Note: the PDK is modified. The flow below ran on IHP SG13G2 with a modified .lib file, in which the cells' delays, pin capacitances and power were randomly rescaled. The results are therefore not those of the original IHP SG13G2. The other PDK files (.lef, .gds, wire RC) are unchanged.

==> config.mk <==
export PLATFORM = ihp-sg13g2
export DESIGN_NAME = norm_frame_scheduler
export DESIGN_NICKNAME = d
export VERILOG_FILES = /design/src/rtl/norm_sched_pkg.sv /design/src/rtl/rr_arbiter.sv /design/src/rtl/norm_frame_scheduler.sv
export SDC_FILE = /design/constraint.sdc
export NUM_CORES = 1
export LEC_CHECK = 0
export ABC_AREA = 0
export BUFFER_PORTS_ARGS = -buffer_cell sg13g2_buf_4
export CAP_MARGIN = 20
export CORE_MARGIN = 18
export CORE_UTILIZATION = 45
export CTS_CLUSTER_SIZE = 4
export DETAILED_ROUTE_END_ITERATION = 8
export GPL_TIMING_DRIVEN = 0
export LIB_FILES = /design/modified/sg13g2_stdcell_typ_1p20V_25C.lib
export PLACE_DENSITY_LB_ADDON = 0.25
export SLEW_MARGIN = 20
export SYNTH_ARGS = -nofsm -noshare
export SYNTH_HDL_FRONTEND = slang
export SYNTH_SLANG_ARGS = --single-unit
==> constraint.sdc <==
create_clock -name clk -period 3.5 [get_ports clk]
set_input_delay 0.175 -clock clk [delete_from_list [all_inputs] [get_ports clk]]
set_output_delay 0.175 -clock clk [all_outputs]
set_load 0.01 [all_outputs]
==> src/rtl/norm_sched_pkg.sv <==
// norm_sched_pkg: shared state encoding, sample width and index-width helper for the frame scheduler
package norm_sched_pkg;
    localparam int SAMPLE_W = 32;
    localparam int STATE_W  = 3;

    typedef enum logic [STATE_W-1:0] {
        ST_IDLE  = 3'd0,
        ST_START = 3'd1,
        ST_FEED  = 3'd2,
        ST_WAIT  = 3'd3,
        ST_FLUSH = 3'd4,
        ST_DONE  = 3'd5
    } state_t;

    function automatic int ch_idx_w(input int n);
        return (n > 1) ? $clog2(n) : 1;
    endfunction
endpackage

==> src/rtl/rr_arbiter.sv <==
// rr_arbiter: combinational round-robin pick starting one past last_grant
module rr_arbiter
    import norm_sched_pkg::*;
#(
    parameter int NCH = 4,
    parameter int IW  = ch_idx_w(NCH)
) (
    input  logic [NCH-1:0] req,
    input  logic [IW-1:0]  last_grant,
    output logic [NCH-1:0] gnt,
    output logic [IW-1:0]  gnt_idx
);
    logic [IW-1:0] idx;

    // scan from the farthest offset down so the nearest requester after last_grant wins
    always_comb begin
        gnt     = '0;
        gnt_idx = '0;
        idx     = '0;
        for (int k = NCH; k >= 1; k--) begin
            idx = IW'((int'(last_grant) + k) % NCH);
            if (req[idx]) begin
                gnt      = '0;
                gnt[idx] = 1'b1;
                gnt_idx  = idx;
            end
        end
    end
endmodule

==> src/rtl/norm_frame_scheduler.sv <==
// norm_frame_scheduler: shares one normalizer between NCH channels frame by frame; NORM_SCHED_TIMEOUT_EN builds the watchdog/flush
module norm_frame_scheduler
    import norm_sched_pkg::*;
#(
    parameter int NCH       = 4,
    parameter int CNT       = 1000,
    parameter int TIMEOUT   = 4096,
    parameter int FLUSH_CYC = 4
) (
    input  logic                    clk,
    input  logic                    rst,
    input  logic [NCH-1:0]          req,
    input  logic [NCH*SAMPLE_W-1:0] ch_data,
    input  logic [NCH-1:0]          ch_valid,
    output logic [NCH-1:0]          ch_ready,
    output logic [NCH-1:0]          grant,
    output logic                    norm_start_en,
    output logic [SAMPLE_W-1:0]     norm_data,
    output logic                    norm_data_valid,
    input  logic [SAMPLE_W-1:0]     norm_out_data,
    input  logic                    norm_out_valid,
    input  logic                    norm_end_flag,
    output logic                    norm_flush,
    output logic [SAMPLE_W-1:0]     out_data,
    output logic                    out_valid,
    output logic [$clog2(NCH)-1:0]  out_ch,
    output logic                    frame_done,
    output logic                    frame_ok,
    output logic                    timeout_err,
    output logic                    busy
);
    localparam int IW = ch_idx_w(NCH);
    localparam int FW = $clog2(CNT + 1);

    state_t              state_q, state_d;
    logic [NCH-1:0]      grant_q, grant_d, arb_gnt;
    logic [IW-1:0]       idx_q, idx_d, last_grant_q, last_grant_d, arb_idx;
    logic [FW-1:0]       feed_cnt_q, feed_cnt_d, out_cnt_q, out_cnt_d;
    logic                norm_start_en_q, norm_start_en_d;
    logic                norm_data_valid_q, norm_data_valid_d;
    logic [SAMPLE_W-1:0] norm_data_q, norm_data_d;
    logic                out_valid_q, out_valid_d;
    logic [SAMPLE_W-1:0] out_data_q, out_data_d;
    logic [IW-1:0]       out_ch_q, out_ch_d;
    logic                frame_done_q, frame_done_d;
    logic                frame_ok_q, frame_ok_d;
    logic                xfer, in_wait;
    logic [SAMPLE_W-1:0] sel_data;

`ifdef NORM_SCHED_TIMEOUT_EN
    localparam int WW = $clog2(TIMEOUT);
    localparam int CW = $clog2(FLUSH_CYC + 1);
    logic [WW-1:0] wd_cnt_q, wd_cnt_d;
    logic [CW-1:0] flush_cnt_q, flush_cnt_d;
    logic          timed_out_q, timed_out_d;
    logic          timeout_err_q, timeout_err_d;
    logic          norm_flush_q, norm_flush_d;
    logic          expire;
`else
    logic unused_cfg;
    assign unused_cfg = ^{TIMEOUT, FLUSH_CYC};
`endif

    rr_arbiter #(.NCH(NCH), .IW(IW)) u_arb (
        .req        (req),
        .last_grant (last_grant_q),
        .gnt        (arb_gnt),
        .gnt_idx    (arb_idx)
    );

    assign sel_data = ch_data[SAMPLE_W*int'(idx_q) +: SAMPLE_W];
    assign xfer     = (state_q == ST_FEED) && |(ch_valid & grant_q);
    assign in_wait  = state_q == ST_WAIT;
    assign ch_ready = (state_q == ST_FEED) ? grant_q : '0;

    // next-state, counters and registered-output values for the frame sequence
    always_comb begin
        state_d           = state_q;
        grant_d           = grant_q;
        idx_d             = idx_q;
        last_grant_d      = last_grant_q;
        feed_cnt_d        = xfer ? feed_cnt_q + 1'b1 : feed_cnt_q;
        out_cnt_d         = (in_wait && norm_out_valid) ? out_cnt_q + 1'b1 : out_cnt_q;
        norm_start_en_d   = 1'b0;
        norm_data_valid_d = xfer;
        norm_data_d       = xfer ? sel_data : norm_data_q;
        out_valid_d       = in_wait && norm_out_valid;
        out_data_d        = out_valid_d ? norm_out_data : out_data_q;
        out_ch_d          = out_valid_d ? idx_q : out_ch_q;
`ifdef NORM_SCHED_TIMEOUT_EN
        wd_cnt_d          = (in_wait && !norm_out_valid) ? wd_cnt_q + 1'b1 : '0;
        flush_cnt_d       = (state_q == ST_FLUSH) ? flush_cnt_q + 1'b1 : '0;
        timed_out_d       = timed_out_q;
        timeout_err_d     = 1'b0;
        norm_flush_d      = 1'b0;
        expire            = in_wait && !norm_out_valid && wd_cnt_q == WW'(TIMEOUT - 1);
`endif
        case (state_q)
            ST_IDLE: if (|req) begin
                grant_d         = arb_gnt;
                idx_d           = arb_idx;
                norm_start_en_d = 1'b1;
                state_d         = ST_START;
            end
            ST_START: state_d = ST_FEED;
            ST_FEED: if (xfer && feed_cnt_q == FW'(CNT - 1)) state_d = ST_WAIT;
            ST_WAIT: begin
                if (norm_end_flag) state_d = ST_DONE;
`ifdef NORM_SCHED_TIMEOUT_EN
                else if (expire) begin
                    state_d       = ST_FLUSH;
                    timeout_err_d = 1'b1;
                    timed_out_d   = 1'b1;
                    norm_flush_d  = 1'b1;
                end
`endif
            end
`ifdef NORM_SCHED_TIMEOUT_EN
            ST_FLUSH: begin
                norm_flush_d = flush_cnt_q != CW'(FLUSH_CYC - 1);
                if (!norm_flush_d) state_d = ST_DONE;
            end
`endif
            ST_DONE: begin
                state_d      = ST_IDLE;
                grant_d      = '0;
                last_grant_d = idx_q;
                feed_cnt_d   = '0;
                out_cnt_d    = '0;
`ifdef NORM_SCHED_TIMEOUT_EN
                timed_out_d  = 1'b0;
`endif
            end
            default: state_d = ST_IDLE;
        endcase
        frame_done_d = state_d == ST_DONE && state_q != ST_DONE;
        frame_ok_d   = frame_done_d && out_cnt_d == FW'(CNT);
`ifdef NORM_SCHED_TIMEOUT_EN
        frame_ok_d   = frame_ok_d && !timed_out_d;
`endif
    end

    // single state register for the FSM and all registered outputs
    always_ff @(posedge clk) begin
        if (rst) begin
            state_q           <= ST_IDLE;
            grant_q           <= '0;
            idx_q             <= '0;
            last_grant_q      <= IW'(NCH - 1);
            feed_cnt_q        <= '0;
            out_cnt_q         <= '0;
            norm_start_en_q   <= 1'b0;
            norm_data_valid_q <= 1'b0;
            norm_data_q       <= '0;
            out_valid_q       <= 1'b0;
            out_data_q        <= '0;
            out_ch_q          <= '0;
            frame_done_q      <= 1'b0;
            frame_ok_q        <= 1'b0;
`ifdef NORM_SCHED_TIMEOUT_EN
            wd_cnt_q          <= '0;
            flush_cnt_q       <= '0;
            timed_out_q       <= 1'b0;
            timeout_err_q     <= 1'b0;
            norm_flush_q      <= 1'b0;
`endif
        end else begin
            state_q           <= state_d;
            grant_q           <= grant_d;
            idx_q             <= idx_d;
            last_grant_q      <= last_grant_d;
            feed_cnt_q        <= feed_cnt_d;
            out_cnt_q         <= out_cnt_d;
            norm_start_en_q   <= norm_start_en_d;
            norm_data_valid_q <= norm_data_valid_d;
            norm_data_q       <= norm_data_d;
            out_valid_q       <= out_valid_d;
            out_data_q        <= out_data_d;
            out_ch_q          <= out_ch_d;
            frame_done_q      <= frame_done_d;
            frame_ok_q        <= frame_ok_d;
`ifdef NORM_SCHED_TIMEOUT_EN
            wd_cnt_q          <= wd_cnt_d;
            flush_cnt_q       <= flush_cnt_d;
            timed_out_q       <= timed_out_d;
            timeout_err_q     <= timeout_err_d;
            norm_flush_q      <= norm_flush_d;
`endif
        end
    end

    assign grant           = grant_q;
    assign norm_start_en   = norm_start_en_q;
    assign norm_data       = norm_data_q;
    assign norm_data_valid = norm_data_valid_q;
    assign out_data        = out_data_q;
    assign out_valid       = out_valid_q;
    assign out_ch          = out_ch_q;
    assign frame_done      = frame_done_q;
    assign frame_ok        = frame_ok_q;
    assign busy            = state_q != ST_IDLE;
`ifdef NORM_SCHED_TIMEOUT_EN
    assign timeout_err     = timeout_err_q;
    assign norm_flush      = norm_flush_q;
`else
    assign timeout_err     = 1'b0;
    assign norm_flush      = 1'b0;
`endif
endmodule

==> ihp-sg13g2_excerpts/config.mk <==
# From ihp-sg13g2/config.mk (excerpt)
# A value set with ?= is a default, which the design's own settings replace.
export DONT_USE_CELLS += \
sg13g2_lgcp_1 \
sg13g2_sighold \
sg13g2_slgcp_1 \
sg13g2_dfrbp_2
export IO_PLACER_V ?= Metal2
export IO_PLACER_H ?= Metal3
export MIN_ROUTING_LAYER    ?= Metal2
export MAX_ROUTING_LAYER    ?= Metal5
==> ihp-sg13g2_excerpts/tech.lef <==
# From ihp-sg13g2/lef/sg13g2_tech.lef (excerpt)
LAYER Metal2
  TYPE ROUTING ;
  DIRECTION VERTICAL ;
  PITCH 0.48 ;
  WIDTH 0.20 ;
END Metal2
LAYER Metal3
  TYPE ROUTING ;
  DIRECTION HORIZONTAL ;
  PITCH 0.42 ;
  WIDTH 0.20 ;
END Metal3
LAYER Metal4
  TYPE ROUTING ;
  DIRECTION VERTICAL ;
  PITCH 0.48 ;
  WIDTH 0.20 ;
END Metal4
LAYER Metal5
  TYPE ROUTING ;
  DIRECTION HORIZONTAL ;
  PITCH 0.42 ;
  WIDTH 0.20 ;
END Metal5
# From ihp-sg13g2/lef/sg13g2_stdcell.lef (excerpt)
SITE CoreSite
  CLASS CORE ;
  SIZE 0.48 BY 3.78 ;
END CoreSite
==> ihp-sg13g2_excerpts/setRC.tcl <==
# From ihp-sg13g2/setRC.tcl (excerpt)
# Resistance in kohm and capacitance in pF, per um of wire. Final timing uses extracted values instead.
set_layer_rc -layer Metal2 -resistance 2.53519E-03 -capacitance 1.69121E-04
set_layer_rc -layer Metal3 -resistance 1.54329E-03 -capacitance 1.82832E-04
set_layer_rc -layer Metal4 -resistance 6.31424E-04 -capacitance 1.66454E-04
set_layer_rc -layer Metal5 -resistance 6.84051E-04 -capacitance 8.57431E-05
set_wire_rc -signal -resistance 2.07259E-03 -capacitance 1.73072E-04
set_wire_rc -clock -resistance 2.48603E-03 -capacitance 1.44812E-04
==> ihp-sg13g2_excerpts/modified/cells.lib <==
/* Modified .lib (not the original IHP SG13G2 values) */
/* An excerpt, not the whole library; the values are the modified ones that the flow read. It holds,
   for a selection of cell families, the type with the most total area after synthesis. It also
   covers part of the worst setup path after layout. Some of that path's arcs have their delay
   table, with only the index points near the path's slews and loads. Where several tables fit an
   arc's edges, the slowest sets its delay; tables that set no delay on this path are left out.
   Further tables are examples, with their first few index points only. Other cells, attributes and
   tables are omitted. */
/* /design/modified/sg13g2_stdcell_typ_1p20V_25C.lib (modified) */
library (sg13g2_stdcell_typ_1p20V_25C) {
  delay_model : table_lookup;
  capacitive_load_unit (1,pf);
  leakage_power_unit : "1pW";
  time_unit : "1ns";
  voltage_unit : "1V";
  input_threshold_pct_fall : 50;
  input_threshold_pct_rise : 50;
  nom_voltage : 1.2;
  output_threshold_pct_fall : 50;
  output_threshold_pct_rise : 50;
  slew_lower_threshold_pct_fall : 20;
  slew_lower_threshold_pct_rise : 20;
  slew_upper_threshold_pct_fall : 80;
  slew_upper_threshold_pct_rise : 80;
  power_lut_template (POWER_7x7ds1) {
    variable_1 : input_transition_time;
    variable_2 : total_output_net_capacitance;
  }
  lu_table_template (TIMING_DELAY_7x7ds1) {
    variable_1 : input_net_transition;
    variable_2 : total_output_net_capacitance;
  }
  power_lut_template (passive_POWER_7x1ds1) {
    variable_1 : input_transition_time;
  }
  cell (sg13g2_a21oi_1) {
    area : 9.072;
    cell_leakage_power : 141.951;
    pin (Y) {
      direction : "output";
      function : "!((A1*A2)+B1)";
      max_capacitance : 0.3;
      timing () {
        related_pin : "A1";
        timing_sense : negative_unate;
        timing_type : combinational;
        cell_rise (TIMING_DELAY_7x7ds1) {
          index_1 ("0.0186, 0.0966, 0.174");
          index_2 ("0.001, 0.0234");
          values ( \
            "0.0680198, 0.259119", \
            "0.105339, 0.306185", \
            "0.125768, 0.345755" \
          );
        }
      }
    }
    pin (A1) {
      direction : "input";
      capacitance : 0.00253169;
      rise_capacitance : 0.00250817;
      fall_capacitance : 0.00255521;
    }
    pin (A2) {
      direction : "input";
      capacitance : 0.00256157;
      rise_capacitance : 0.00260049;
      fall_capacitance : 0.00252265;
    }
    pin (B1) {
      direction : "input";
      capacitance : 0.00241776;
      rise_capacitance : 0.00247699;
      fall_capacitance : 0.00235854;
    }
  }
  cell (sg13g2_and2_1) {
    area : 9.072;
    cell_leakage_power : 118.345;
    pin (X) {
      direction : "output";
      function : "(A*B)";
      max_capacitance : 0.3;
      timing () {
        related_pin : "A";
        timing_sense : positive_unate;
        timing_type : combinational;
        cell_rise (TIMING_DELAY_7x7ds1) {
          index_1 ("0.0186, 0.0966");
          index_2 ("0.001, 0.0234, 0.039");
          values ( \
            "0.0722643, 0.147239, 0.194876", \
            "0.107351, 0.183387, 0.23094" \
          );
        }
      }
    }
    pin (A) {
      direction : "input";
      capacitance : 0.00249171;
      rise_capacitance : 0.00249348;
      fall_capacitance : 0.00248993;
    }
    pin (B) {
      direction : "input";
      capacitance : 0.0024854;
      rise_capacitance : 0.00253771;
      fall_capacitance : 0.00243309;
    }
  }
  cell (sg13g2_buf_1) {
    area : 7.2576;
    cell_leakage_power : 88.2536;
    pin (X) {
      direction : "output";
      function : "A";
      max_capacitance : 0.3;
      timing () {
        related_pin : "A";
        timing_sense : positive_unate;
        timing_type : combinational;
        cell_fall (TIMING_DELAY_7x7ds1) {
          index_1 ("0.0186, 0.0966, 0.174");
          index_2 ("0.0234, 0.039");
          values ( \
            "0.114364, 0.15134", \
            "0.150664, 0.18771", \
            "0.173272, 0.210433" \
          );
        }
      }
    }
    pin (A) {
      direction : "input";
      capacitance : 0.00233129;
      rise_capacitance : 0.00236151;
      fall_capacitance : 0.00230107;
    }
  }
  cell (sg13g2_dfrbpq_1) {
    area : 48.9888;
    cell_leakage_power : 408.413;
    pin (Q) {
      direction : "output";
      function : "IQ";
      max_capacitance : 0.3;
      timing () {
        related_pin : "CLK";
        timing_sense : non_unate;
        timing_type : rising_edge;
        cell_fall (TIMING_DELAY_7x7ds1) {
          index_1 ("0.0186, 0.0966");
          index_2 ("0.001, 0.0234, 0.039");
          values ( \
            "0.132685, 0.179841, 0.209609", \
            "0.165029, 0.212294, 0.242179" \
          );
        }
      }
    }
    pin (CLK) {
      direction : "input";
      capacitance : 0.00210496;
      rise_capacitance : 0.00225671;
      fall_capacitance : 0.00192791;
      internal_power () {
        rise_power (passive_POWER_7x1ds1) {
          index_1 ("0.0186, 0.0966, 0.174");
          values ( \
            "0.00972118, 0.00938124, 0.00940447" \
          );
        }
      }
    }
    pin (D) {
      direction : "input";
      capacitance : 0.00107891;
      rise_capacitance : 0.00107124;
      fall_capacitance : 0.00108659;
    }
    pin (RESET_B) {
      direction : "input";
      capacitance : 0.00386586;
      rise_capacitance : 0.00387341;
      fall_capacitance : 0.00385957;
    }
    ff (IQ,IQN) {
      clear : "RESET_B'";
      clocked_on : "CLK";
      next_state : "D";
    }
  }
  cell (sg13g2_inv_1) {
    area : 5.4432;
    cell_leakage_power : 79.384;
    pin (Y) {
      direction : "output";
      function : "!(A)";
      max_capacitance : 0.3;
      timing () {
        related_pin : "A";
        timing_sense : negative_unate;
        timing_type : combinational;
        cell_rise (TIMING_DELAY_7x7ds1) {
          index_1 ("0.0186, 0.0966, 0.174");
          index_2 ("0.001, 0.0234");
          values ( \
            "0.0195365, 0.0806521", \
            "0.0378417, 0.12101", \
            "0.0469863, 0.152978" \
          );
        }
      }
    }
    pin (A) {
      direction : "input";
      capacitance : 0.00306817;
      rise_capacitance : 0.00312354;
      fall_capacitance : 0.00301281;
    }
  }
  cell (sg13g2_mux2_1) {
    area : 18.144;
    pin (X) {
      direction : "output";
      function : "(!S*A0)+(S*A1)";
      max_capacitance : 0.3;
      timing () {
        related_pin : "S";
        timing_sense : negative_unate;
        timing_type : combinational;
        when : "(A0 * !A1)";
        cell_fall (TIMING_DELAY_7x7ds1) {
          index_1 ("0.3294, 0.6408, 1.263");
          index_2 ("0.001, 0.0234");
          values ( \
            "0.275252, 0.356408", \
            "0.330153, 0.411339", \
            "0.406193, 0.488262" \
          );
        }
      }
    }
    pin (A0) {
      direction : "input";
      capacitance : 0.00286397;
      rise_capacitance : 0.0029077;
      fall_capacitance : 0.00282022;
    }
    pin (A1) {
      direction : "input";
      capacitance : 0.00297115;
      rise_capacitance : 0.00301471;
      fall_capacitance : 0.00292759;
    }
    pin (S) {
      direction : "input";
      capacitance : 0.00520182;
      rise_capacitance : 0.00524949;
      fall_capacitance : 0.00515415;
    }
  }
  cell (sg13g2_mux4_1) {
    area : 38.1024;
    cell_leakage_power : 353.381;
    pin (X) {
      direction : "output";
      function : "(A0*(!S0*!S1))+(A1*(S0*!S1))+(A2*(!S0*S1))+(A3*(S0*S1))";
      max_capacitance : 0.3;
      internal_power () {
        related_pin : "S1";
        rise_power (POWER_7x7ds1) {
          index_1 ("0.0186, 0.0966, 0.174");
          index_2 ("0.001, 0.0234, 0.039");
          values ( \
            "0.00639536, 0.00665268, 0.00669198", \
            "0.00664769, 0.00695935, 0.00697982", \
            "0.00688157, 0.00711729, 0.00717921" \
          );
        }
      }
    }
    pin (A0) {
      direction : "input";
      capacitance : 0.00286587;
      rise_capacitance : 0.00291066;
      fall_capacitance : 0.00282109;
    }
    pin (A1) {
      direction : "input";
      capacitance : 0.00284253;
      rise_capacitance : 0.00288457;
      fall_capacitance : 0.00280051;
    }
    pin (A2) {
      direction : "input";
      capacitance : 0.00286448;
      rise_capacitance : 0.00290748;
      fall_capacitance : 0.00282148;
    }
    pin (A3) {
      direction : "input";
      capacitance : 0.00292809;
      rise_capacitance : 0.00296989;
      fall_capacitance : 0.00288629;
    }
    pin (S0) {
      direction : "input";
      capacitance : 0.00849624;
      rise_capacitance : 0.0101256;
      fall_capacitance : 0.00686691;
    }
    pin (S1) {
      direction : "input";
      capacitance : 0.00516859;
      rise_capacitance : 0.0052255;
      fall_capacitance : 0.00511168;
    }
  }
  cell (sg13g2_nand2_1) {
    area : 7.2576;
    cell_leakage_power : 47.1224;
    pin (Y) {
      direction : "output";
      function : "!(A*B)";
      max_capacitance : 0.3;
      internal_power () {
        related_pin : "B";
        rise_power (POWER_7x7ds1) {
          index_1 ("0.0186, 0.0966");
          index_2 ("0.001, 0.0234");
          values ( \
            "0.00257032, 0.00276473", \
            "0.00236931, 0.00258536" \
          );
        }
      }
    }
    pin (A) {
      direction : "input";
      capacitance : 0.00253962;
      rise_capacitance : 0.00257632;
      fall_capacitance : 0.00250291;
    }
    pin (B) {
      direction : "input";
      capacitance : 0.00262075;
      rise_capacitance : 0.00272451;
      fall_capacitance : 0.00251698;
    }
  }
  cell (sg13g2_nand3b_1) {
    area : 12.7008;
    pin (Y) {
      direction : "output";
      function : "!(!A_N*B*C)";
      max_capacitance : 0.3;
      timing () {
        related_pin : "A_N";
        timing_sense : positive_unate;
        timing_type : combinational;
        cell_fall (TIMING_DELAY_7x7ds1) {
          index_1 ("0.0966, 0.174");
          index_2 ("0.001, 0.0234, 0.039");
          values ( \
            "0.132482, 0.302134, 0.417247", \
            "0.156372, 0.326115, 0.441459" \
          );
        }
      }
    }
    pin (A_N) {
      direction : "input";
      capacitance : 0.00195585;
      rise_capacitance : 0.00198222;
      fall_capacitance : 0.00192948;
    }
    pin (B) {
      direction : "input";
      capacitance : 0.00261632;
      rise_capacitance : 0.00270934;
      fall_capacitance : 0.00252329;
    }
    pin (C) {
      direction : "input";
      capacitance : 0.00263106;
      rise_capacitance : 0.00273781;
      fall_capacitance : 0.00252431;
    }
  }
  cell (sg13g2_nor2_1) {
    area : 7.2576;
    cell_leakage_power : 46.4372;
    pin (Y) {
      direction : "output";
      function : "!(A+B)";
      max_capacitance : 0.3;
    }
    pin (A) {
      direction : "input";
      capacitance : 0.00307109;
      rise_capacitance : 0.0030423;
      fall_capacitance : 0.00309987;
    }
    pin (B) {
      direction : "input";
      capacitance : 0.00294825;
      rise_capacitance : 0.0030227;
      fall_capacitance : 0.00287379;
    }
  }
  cell (sg13g2_nor4_2) {
    area : 21.7728;
    pin (Y) {
      direction : "output";
      function : "!(A+B+C+D)";
      max_capacitance : 0.6;
      timing () {
        related_pin : "C";
        timing_sense : negative_unate;
        timing_type : combinational;
        cell_rise (TIMING_DELAY_7x7ds1) {
          index_1 ("0.0186, 0.0966");
          index_2 ("0.001, 0.0468");
          values ( \
            "0.133575, 0.535099", \
            "0.168141, 0.573238" \
          );
        }
      }
    }
    pin (A) {
      direction : "input";
      capacitance : 0.00581647;
      rise_capacitance : 0.00574927;
      fall_capacitance : 0.00588365;
    }
    pin (B) {
      direction : "input";
      capacitance : 0.00577433;
      rise_capacitance : 0.00575681;
      fall_capacitance : 0.00579185;
    }
    pin (C) {
      direction : "input";
      capacitance : 0.00572878;
      rise_capacitance : 0.00575715;
      fall_capacitance : 0.00570041;
    }
    pin (D) {
      direction : "input";
      capacitance : 0.00558931;
      rise_capacitance : 0.00577587;
      fall_capacitance : 0.00540275;
    }
  }
  cell (sg13g2_o21ai_1) {
    area : 9.072;
    cell_leakage_power : 139.304;
    pin (Y) {
      direction : "output";
      function : "!((A1+A2)*B1)";
      max_capacitance : 0.3;
      timing () {
        related_pin : "A1";
        timing_sense : negative_unate;
        timing_type : combinational;
        cell_rise (TIMING_DELAY_7x7ds1) {
          index_1 ("0.0186, 0.0966");
          index_2 ("0.001, 0.0234, 0.039");
          values ( \
            "0.0748625, 0.250462, 0.370702", \
            "0.10679, 0.286756, 0.407313" \
          );
        }
      }
    }
    pin (A1) {
      direction : "input";
      capacitance : 0.00397843;
      rise_capacitance : 0.00408773;
      fall_capacitance : 0.00386913;
    }
    pin (A2) {
      direction : "input";
      capacitance : 0.00394191;
      rise_capacitance : 0.0041625;
      fall_capacitance : 0.00372132;
    }
    pin (B1) {
      direction : "input";
      capacitance : 0.00378736;
      rise_capacitance : 0.00389355;
      fall_capacitance : 0.00368118;
    }
  }
  cell (sg13g2_or2_1) {
    area : 9.072;
    cell_leakage_power : 117.193;
    pin (X) {
      direction : "output";
      function : "(A+B)";
      max_capacitance : 0.3;
    }
    pin (A) {
      direction : "input";
      capacitance : 0.00241938;
      rise_capacitance : 0.00241011;
      fall_capacitance : 0.00242863;
    }
    pin (B) {
      direction : "input";
      capacitance : 0.00225118;
      rise_capacitance : 0.00230198;
      fall_capacitance : 0.00220036;
    }
  }
  cell (sg13g2_or4_1) {
    area : 14.5152;
    pin (X) {
      direction : "output";
      function : "(A+B+C+D)";
      max_capacitance : 0.3;
      timing () {
        related_pin : "D";
        timing_sense : positive_unate;
        timing_type : combinational;
        cell_fall (TIMING_DELAY_7x7ds1) {
          index_1 ("0.0186, 0.0966, 0.174");
          index_2 ("0.001, 0.0234, 0.039");
          values ( \
            "0.174489, 0.282024, 0.333975", \
            "0.206554, 0.314528, 0.366008", \
            "0.23628, 0.344749, 0.396607" \
          );
        }
      }
    }
    pin (A) {
      direction : "input";
      capacitance : 0.00253609;
      rise_capacitance : 0.002549;
      fall_capacitance : 0.00252319;
    }
    pin (B) {
      direction : "input";
      capacitance : 0.00244721;
      rise_capacitance : 0.00248161;
      fall_capacitance : 0.00241282;
    }
    pin (C) {
      direction : "input";
      capacitance : 0.0024151;
      rise_capacitance : 0.00246506;
      fall_capacitance : 0.00236515;
    }
    pin (D) {
      direction : "input";
      capacitance : 0.00233464;
      rise_capacitance : 0.00243684;
      fall_capacitance : 0.00223245;
    }
  }
  cell (sg13g2_tiehi) {
    area : 7.2576;
    cell_leakage_power : 37.1623;
    pin (L_HI) {
      direction : "output";
      function : "1";
    }
  }
  cell (sg13g2_xor2_1) {
    area : 14.5152;
    cell_leakage_power : 177.424;
    pin (X) {
      direction : "output";
      function : "(A^B)";
      max_capacitance : 0.3;
      timing () {
        related_pin : "A";
        timing_sense : non_unate;
        timing_type : combinational;
        cell_rise (TIMING_DELAY_7x7ds1) {
          index_1 ("0.0186, 0.0966, 0.174");
          index_2 ("0.001, 0.0234");
          values ( \
            "0.0534408, 0.173507", \
            "0.079479, 0.203628", \
            "0.0954135, 0.228983" \
          );
        }
      }
    }
    pin (A) {
      direction : "input";
      capacitance : 0.00545801;
      rise_capacitance : 0.00552297;
      fall_capacitance : 0.00539304;
    }
    pin (B) {
      direction : "input";
      capacitance : 0.00487883;
      rise_capacitance : 0.00495593;
      fall_capacitance : 0.00480173;
    }
  }
}
Results with the modified .lib:
Yosys cells after proc, flatten, opt, wreduce, memory -nomap -nowiden
Cells that the tools add are included.
Widths: inputs -> output; s select.

word-level totals
  register bits = 102
  logic and storage cells = 92

operators by class
  add/sub/neg operators = 6
  order comparisons = 8
  equality and inequality tests = 9
  shift operators = 1
  muxes and demuxes = 34
  bitwise gates (word level) = 2
  reductions and logical operators = 18

operator list
  cell                   number
  $shiftx 128x8->32      1
  $mux 4                 6
  $add 10x1->10 const B  2
  $eq 10x10->1 const B   2
  $mux 10                2
  $lt 2x3->1 const B     4
  $pmux 3 s4             1
  $logic_and 1x1->1      9
  $mux 1                 9
  $mux 3                 3
  $bmux 1 s2             4
  $demux 1 s2            4
  $ge 2x1->1 const B     4
  $mux 2                 4
  $pmux 4 s2             1
  $reduce_or 4->1        2
  $eq 3x2->1 const B     2
  $eq 3x3->1 const B     2
  $add 2x1->2 const B    2
  $add 2x2->2 const B    2
  $and 4x4->4            1
  $reduce_and 2->1       2
  $reduce_or 2->1        2
  $eq 3x1->1 const B     1
  other kinds (6)        6

Depth between registers and ports, before layout
  word-level depth = 11
  depth in mapped cells = 8

Cells and area by module
Synthesis repeated with hierarchy kept, for this count alone.

second synthesis, totals
  cell total of the unflattened synthesis = 565
  area, all modules = 9957.3 um^2

modules (own cells, without submodules)
  module                instances  cells each  area an instance (um^2)
  norm_frame_scheduler  1          529         9625.3
  rr_arbiter            1          36          332.0

Worst setup path before layout
OpenSTA, ideal clock, no wires.

  path type = register to register
  start point = register state_q[2]
  end point = register frame_ok_q (netlist: frame_ok)
  data arrival time = 1.460 ns
  setup slack = 1.911 ns
  cell stages (with the launch flop) = 7
  path buffers = 1
  period minus slack after synthesis = 1.589 ns
  path through = dfrbpq_1 -> buf_16 -> nand3b_1 -> nor3_1 -> mux2_1 -> or4_1 -> nor4_2

on the way
  cells in the longest elaborated chain, start to end = 8
  elaborated cells on any way between the ends = 19
  those cells by class = eq/ne: 7; mux: 6; reduce/logical: 6

ends and longest elaborated chain
  item                    RTL line                                                text
  start, declared         norm_frame_scheduler.sv:35                              state_t state_q, state_d;
  start signal, assigned  norm_frame_scheduler.sv:168                             state_q <= state_d;
  $eq 3x2->1              norm_frame_scheduler.sv:72, norm_frame_scheduler.sv:98
  $logic_and 1x1->1       norm_frame_scheduler.sv:72                              assign xfer = (state_q == ST_FEED) && |(ch_valid & grant_q);
  $logic_and 1x1->1       norm_frame_scheduler.sv:106                             ST_FEED: if (xfer && feed_cnt_q == FW'(CNT - 1)) state_d = ST_WAIT;
  $mux 3                  norm_frame_scheduler.sv:106
  $pmux 3 s4              norm_frame_scheduler.sv:98                              case (state_q)
  $eq 3x3->1              norm_frame_scheduler.sv:136                             frame_done_d = state_d == ST_DONE && state_q != ST_DONE;
  $logic_and 1x1->1       norm_frame_scheduler.sv:136
  $logic_and 1x1->1 *     norm_frame_scheduler.sv:137                             frame_ok_d = frame_done_d && out_cnt_d == FW'(CNT);
  end signal, assigned    norm_frame_scheduler.sv:181                             frame_ok_q <= frame_ok_d;
  end, declared           norm_frame_scheduler.sv:46                              logic frame_ok_q, frame_ok_d;

Every way passes the cells marked *; elsewhere a longest branch is shown, timed or not.
A chain may end at the register's enable or synchronous reset.

Worst setup path in the final report
Same ends and word-level chain as after synthesis.

Cells and area after synthesis, for the excerpt's cell types
cells by type
  cell                           number  total area (um^2)
  dfrbpq_1                       101     4947.9
  mux4_1                         32      1219.3
  nand2_1                        145     1052.4
  a21oi_1                        82      743.9
  nor2_1                         38      275.8
  buf_1                          34      246.8
  xor2_1                         13      188.7
  o21ai_1                        10      90.7
  and2_1                         9       81.6
  nor4_2                         3       65.3
  or2_1                          4       36.3
  inv_1                          5       27.2
  nand3b_1                       2       25.4
  mux2_1                         1       18.1
  or4_1                          1       14.5
  tiehi                          1       7.3
  types not in the excerpt (22)  73      818.2
  all cells                      554     9859.3

Worst setup path after layout, arc by arc
Extracted parasitics: loads include the wires, and delays are computed at the effective capacitance, not at the whole load.

start of the path
  path type = register to register
  clock arrival at the launching flip-flop = 0.3132 ns

arcs
  cell      arc       edges         wire delay to the input (ns)  slew at the input (ns)  fanout  load (pF)  arc delay (ns)  output arrival (ns)
  dfrbpq_1  CLK to Q  rise to fall  0.0000                        0.0311                  2       0.0274     0.1924          0.5056
  buf_16    A to X    fall to fall  0.0004                        0.0771                  2       0.0116     0.0984          0.6044
  buf_1     A to X    fall to fall  0.0002                        0.0215                  8       0.0286     0.1277          0.7322
  nand3b_1  A_N to Y  fall to fall  0.0004                        0.0999                  4       0.0210     0.2852          1.0178
  nor3_1    C to Y    fall to rise  0.0001                        0.2423                  3       0.0168     0.3970          1.4150
  mux2_1    S to X    rise to fall  0.0002                        0.3831                  1       0.0036     0.2943          1.7094
  or4_1     D to X    fall to fall  0.0000                        0.0460                  1       0.0064     0.2117          1.9211
  nor4_2    C to Y    fall to rise  0.0000                        0.0640                  1       0.0031     0.1720          2.0931

end of the path
  data arrival time = 2.0932 ns
  data required time = 3.6787 ns
  setup slack = 1.5855 ns

Results with the modified .lib:
==> out/summary.md <==
At the later pin of the worst-skew pair, clock insertion delay measures 0.32 ns. The via count of the first global-routing pass is 5,428. The final reports fail on fanout limit. The final critical path time including I/O delays and setup was 1.91 ns. The pre-antenna-repair detailed-routing pass consisted of 4 iterations. The width of the die is 184 µm. The fraction of final layout cells with drive strength greater than 1 was 0.295. Starting utilization of the core area: 0.466. For the number of levels in the clock H-tree, the log shows 4. TritonCTS built the clock tree. Detailed routing inserted a total of 5,149 vias.

The share of the synthesized area in the top cell type is 0.502. At the pin with the least slew margin, the transition time is 0.428 ns. Setup repair after global routing left no endpoint under its margin. The tool flagged a number of max-cap violations equal to 0. The tools report the overall power consumption as 3.37 mW.

The number of distinct standard cells referenced by the synthesized netlist was 38; the remaining number of nets flagged by the antenna check after routing was 0. The global routing usage summed across all routing layers is 0.109. In this run the static leakage power is 359 nW. 254 I/O pins were placed.

The run gives 23.6 mm as the post-detailed-placement half-perimeter wirelength. Entering global routing, the biggest net connects 17 pins. The detailed router finished its first iteration with 217 violations. The number of remaining DRC errors came out at 0.

Across the placement rows, the number of tap cells is 0. In this run the deepest clock path goes through 2 buffers. The area inside the core boundary was 21,200 µm². The worst setup path is launched from a flop. The tools report the cell area after synthesis as 9860 µm².

From bottom edge to top edge, the die measures 184 µm. The leading register cell type out of synthesis was dfrbpq_1. The tools report the endpoint kind of the worst setup timing path as a flop. Placed instance area: 14,400 µm². The class of the tightest hold or removal check was input port to flop.

The final net count was 1,128. Between clock sinks in the finished design, the worst skew comes to 0.00493 ns. Summed over all layers, the routed wires come to 27.4 mm.

The synthesized design spends more area on one cell type than any other, namely dfrbpq_1. For the sink count of the clock tree, the log shows 101. The tree is rooted in a buf_8. Summed over all failing endpoints, the final setup total negative slack is 0 ns. The worst slew slack as a fraction of its limit was 0.829; the flop-to-flop setup slack was 1.59 ns. The logs give 0.0537 ns for the final-layout worst hold slack and 0 for the number of gates given a new drive strength after cts. After detailed routing, the number of vias per cell comes to 5.34. The tools report the final weighted congestion of routability-driven global placement as 0.511. The ratio of final minimum period to clock period is 0.547, and the clock-pin slew of the registers on the worst-case setup and hold paths is 0.03 ns. The final setup violation count is 0. The cell row count is 38, and the wire length of the first global-routing pass is 41.1 mm.

The logs give 0 for the final global-route overflow total and 646 µm for the routed wire length on Metal4. The post-CTS repair timing setup buffer count is 0, and the detail-routed net length per standard cell is 28.4 µm. The number of clock buffers added by TritonCTS is 17.

The area overhead of the layout relative to synthesis came out at 54.7%. By area the synthesized netlist is led by dfrbpq_1 (50%), mux4_1 (12%), nand2_1 (11%). The total Metal3 wirelength after detailed routing was 11.1 mm.

The max-fanout violation count was 1; the mean area per synthesized cell was 17.8 µm². STA puts the critical path data required time at 3.68 ns. For this design the ratio of total power to cell area is 221 nW/µm². The run finished, with violations left. Once layout is complete, the cells apart from fillers number 965. Including well taps, the total number of placed cells is 937. For the number of cells produced by synthesis, the log shows 554. By instance count, the leading cell after synthesis is nand2_1.

The max-slew violation total from the final report came out at 0. Static timing analysis puts the maximum clock frequency at 522 MHz. The wire length the detailed router placed on Metal2 is 15.6 mm. The count of input and output buffers was 246; the number of hold violations in the final report was 0.

The tools report the number of synthesis warnings as 1. The initial antenna violation count was 0; the finished layout cell area was 15,300 µm². Of all nets on the critical path, the largest fanout is 8. The arrival time reported for the critical path endpoint came out at 2.09 ns.

The number of inserted diodes is 0. After synthesis the netlist holds a flip-flop and latch count of 101. The proportion of synthesized chip area in sequential cells is 0.502. By count the netlist is led by nand2_1 (145), dfrbpq_1 (101), a21oi_1 (82). IR analysis of the VDD net gives a maximum drop of 0.00869 V.

The worst setup path is of the flop to flop kind. The number of hold buffers added after CTS was 0. The run gives 33,900 µm² as the floorplan die area.
[cell usage in the layout (no fill, tap or decap), types with 4 or more instances in the layout]
cell type	instances
buf_2	12
dfrbpq_1	101
nor2_1	38
nand2_1	145
xor2_1	13
nor3_1	4
inv_1	5
tiehi	101
nand2b_1	7
xnor2_1	7
o21ai_1	10
and2_1	9
buf_1	81
mux4_1	32
nand4_1	7
nand3_1	14
a21oi_1	82
or2_1	4
buf_4	246
buf_16	17
[logic make-up after synthesis]
logic type / after synthesis / share of synthesized area
mux: 33 / 0.126
simple gates: 246 / 0.202
buf+inv: 53 / 0.0458
compound gates: 99 / 0.0935
xor+xnor: 20 / 0.0294
other cells: 2 / 0.00147
flops: 101 / 0.502
[layout make-up]
class	count	area (µm²)
fillers	919	5910
clock buffers	28	829
tie cells	103	748
flip-flops and latches	101	4950
plain buffers	48	425
multi-input cells	398	4450
inverters	5	27.2
repair buffers	282	3830
[registers in the layout, indices dropped and copies added, names as in the netlist]
register and cells:
state_q 3, idx_q 2, norm_data_valid 1, out_valid 1
norm_data 32, norm_start_en 1, last_grant_q 2, out_ch 2
frame_ok 1, out_cnt_q 10, grant 4, feed_cnt_q 10
out_data 32
[power by group]
part           internal, mW  switching [mW]  total (mW)
Combinational         0.333           0.174       0.507
Sequential             1.41          0.0117        1.42
Clock                  1.12           0.317        1.44
[critical path, cell delays in order, from the launching register on]
cell      delay, ns
dfrbpq_1       0.19
buf_16         0.10
buf_1          0.13
nand3b_1       0.29
nor3_1         0.40
mux2_1         0.29
or4_1          0.21
nor4_2         0.17
[routing by layer]
metal	part of all wire	global-route usage
Metal5	0	0
Metal4	0.024	0.00212
Metal3	0.41	0.157
Metal2	0.57	0.292
[metrics by stage]
| step | util | setup WS [ns] |
|---|---|---|
| finish | 0.721 | 1.59 |
| global route | 0.721 | 1.38 |
| CTS | 0.721 | 1.59 |
| detailed placement | 0.681 | 1.61 |
| global placement | 0.669 | 1.78 |
| floorplan | - | 1.91 |
[final timing paths]
kind              cells after the start                 startpoint                         to
hold / removal                        3          norm_out_data[17]  out_data[17]$_SDFFE_PP0P_
setup / recovery                      7      state_q[2]$_SDFF_PP0_        frame_ok$_SDFF_PP0_
hold reg to reg                       2  norm_data[7]$_SDFFE_PP0P_  norm_data[7]$_SDFFE_PP0P_
setup reg to reg                      7      state_q[2]$_SDFF_PP0_        frame_ok$_SDFF_PP0_
No activity file was read; power rests on OpenSTA's default activity.
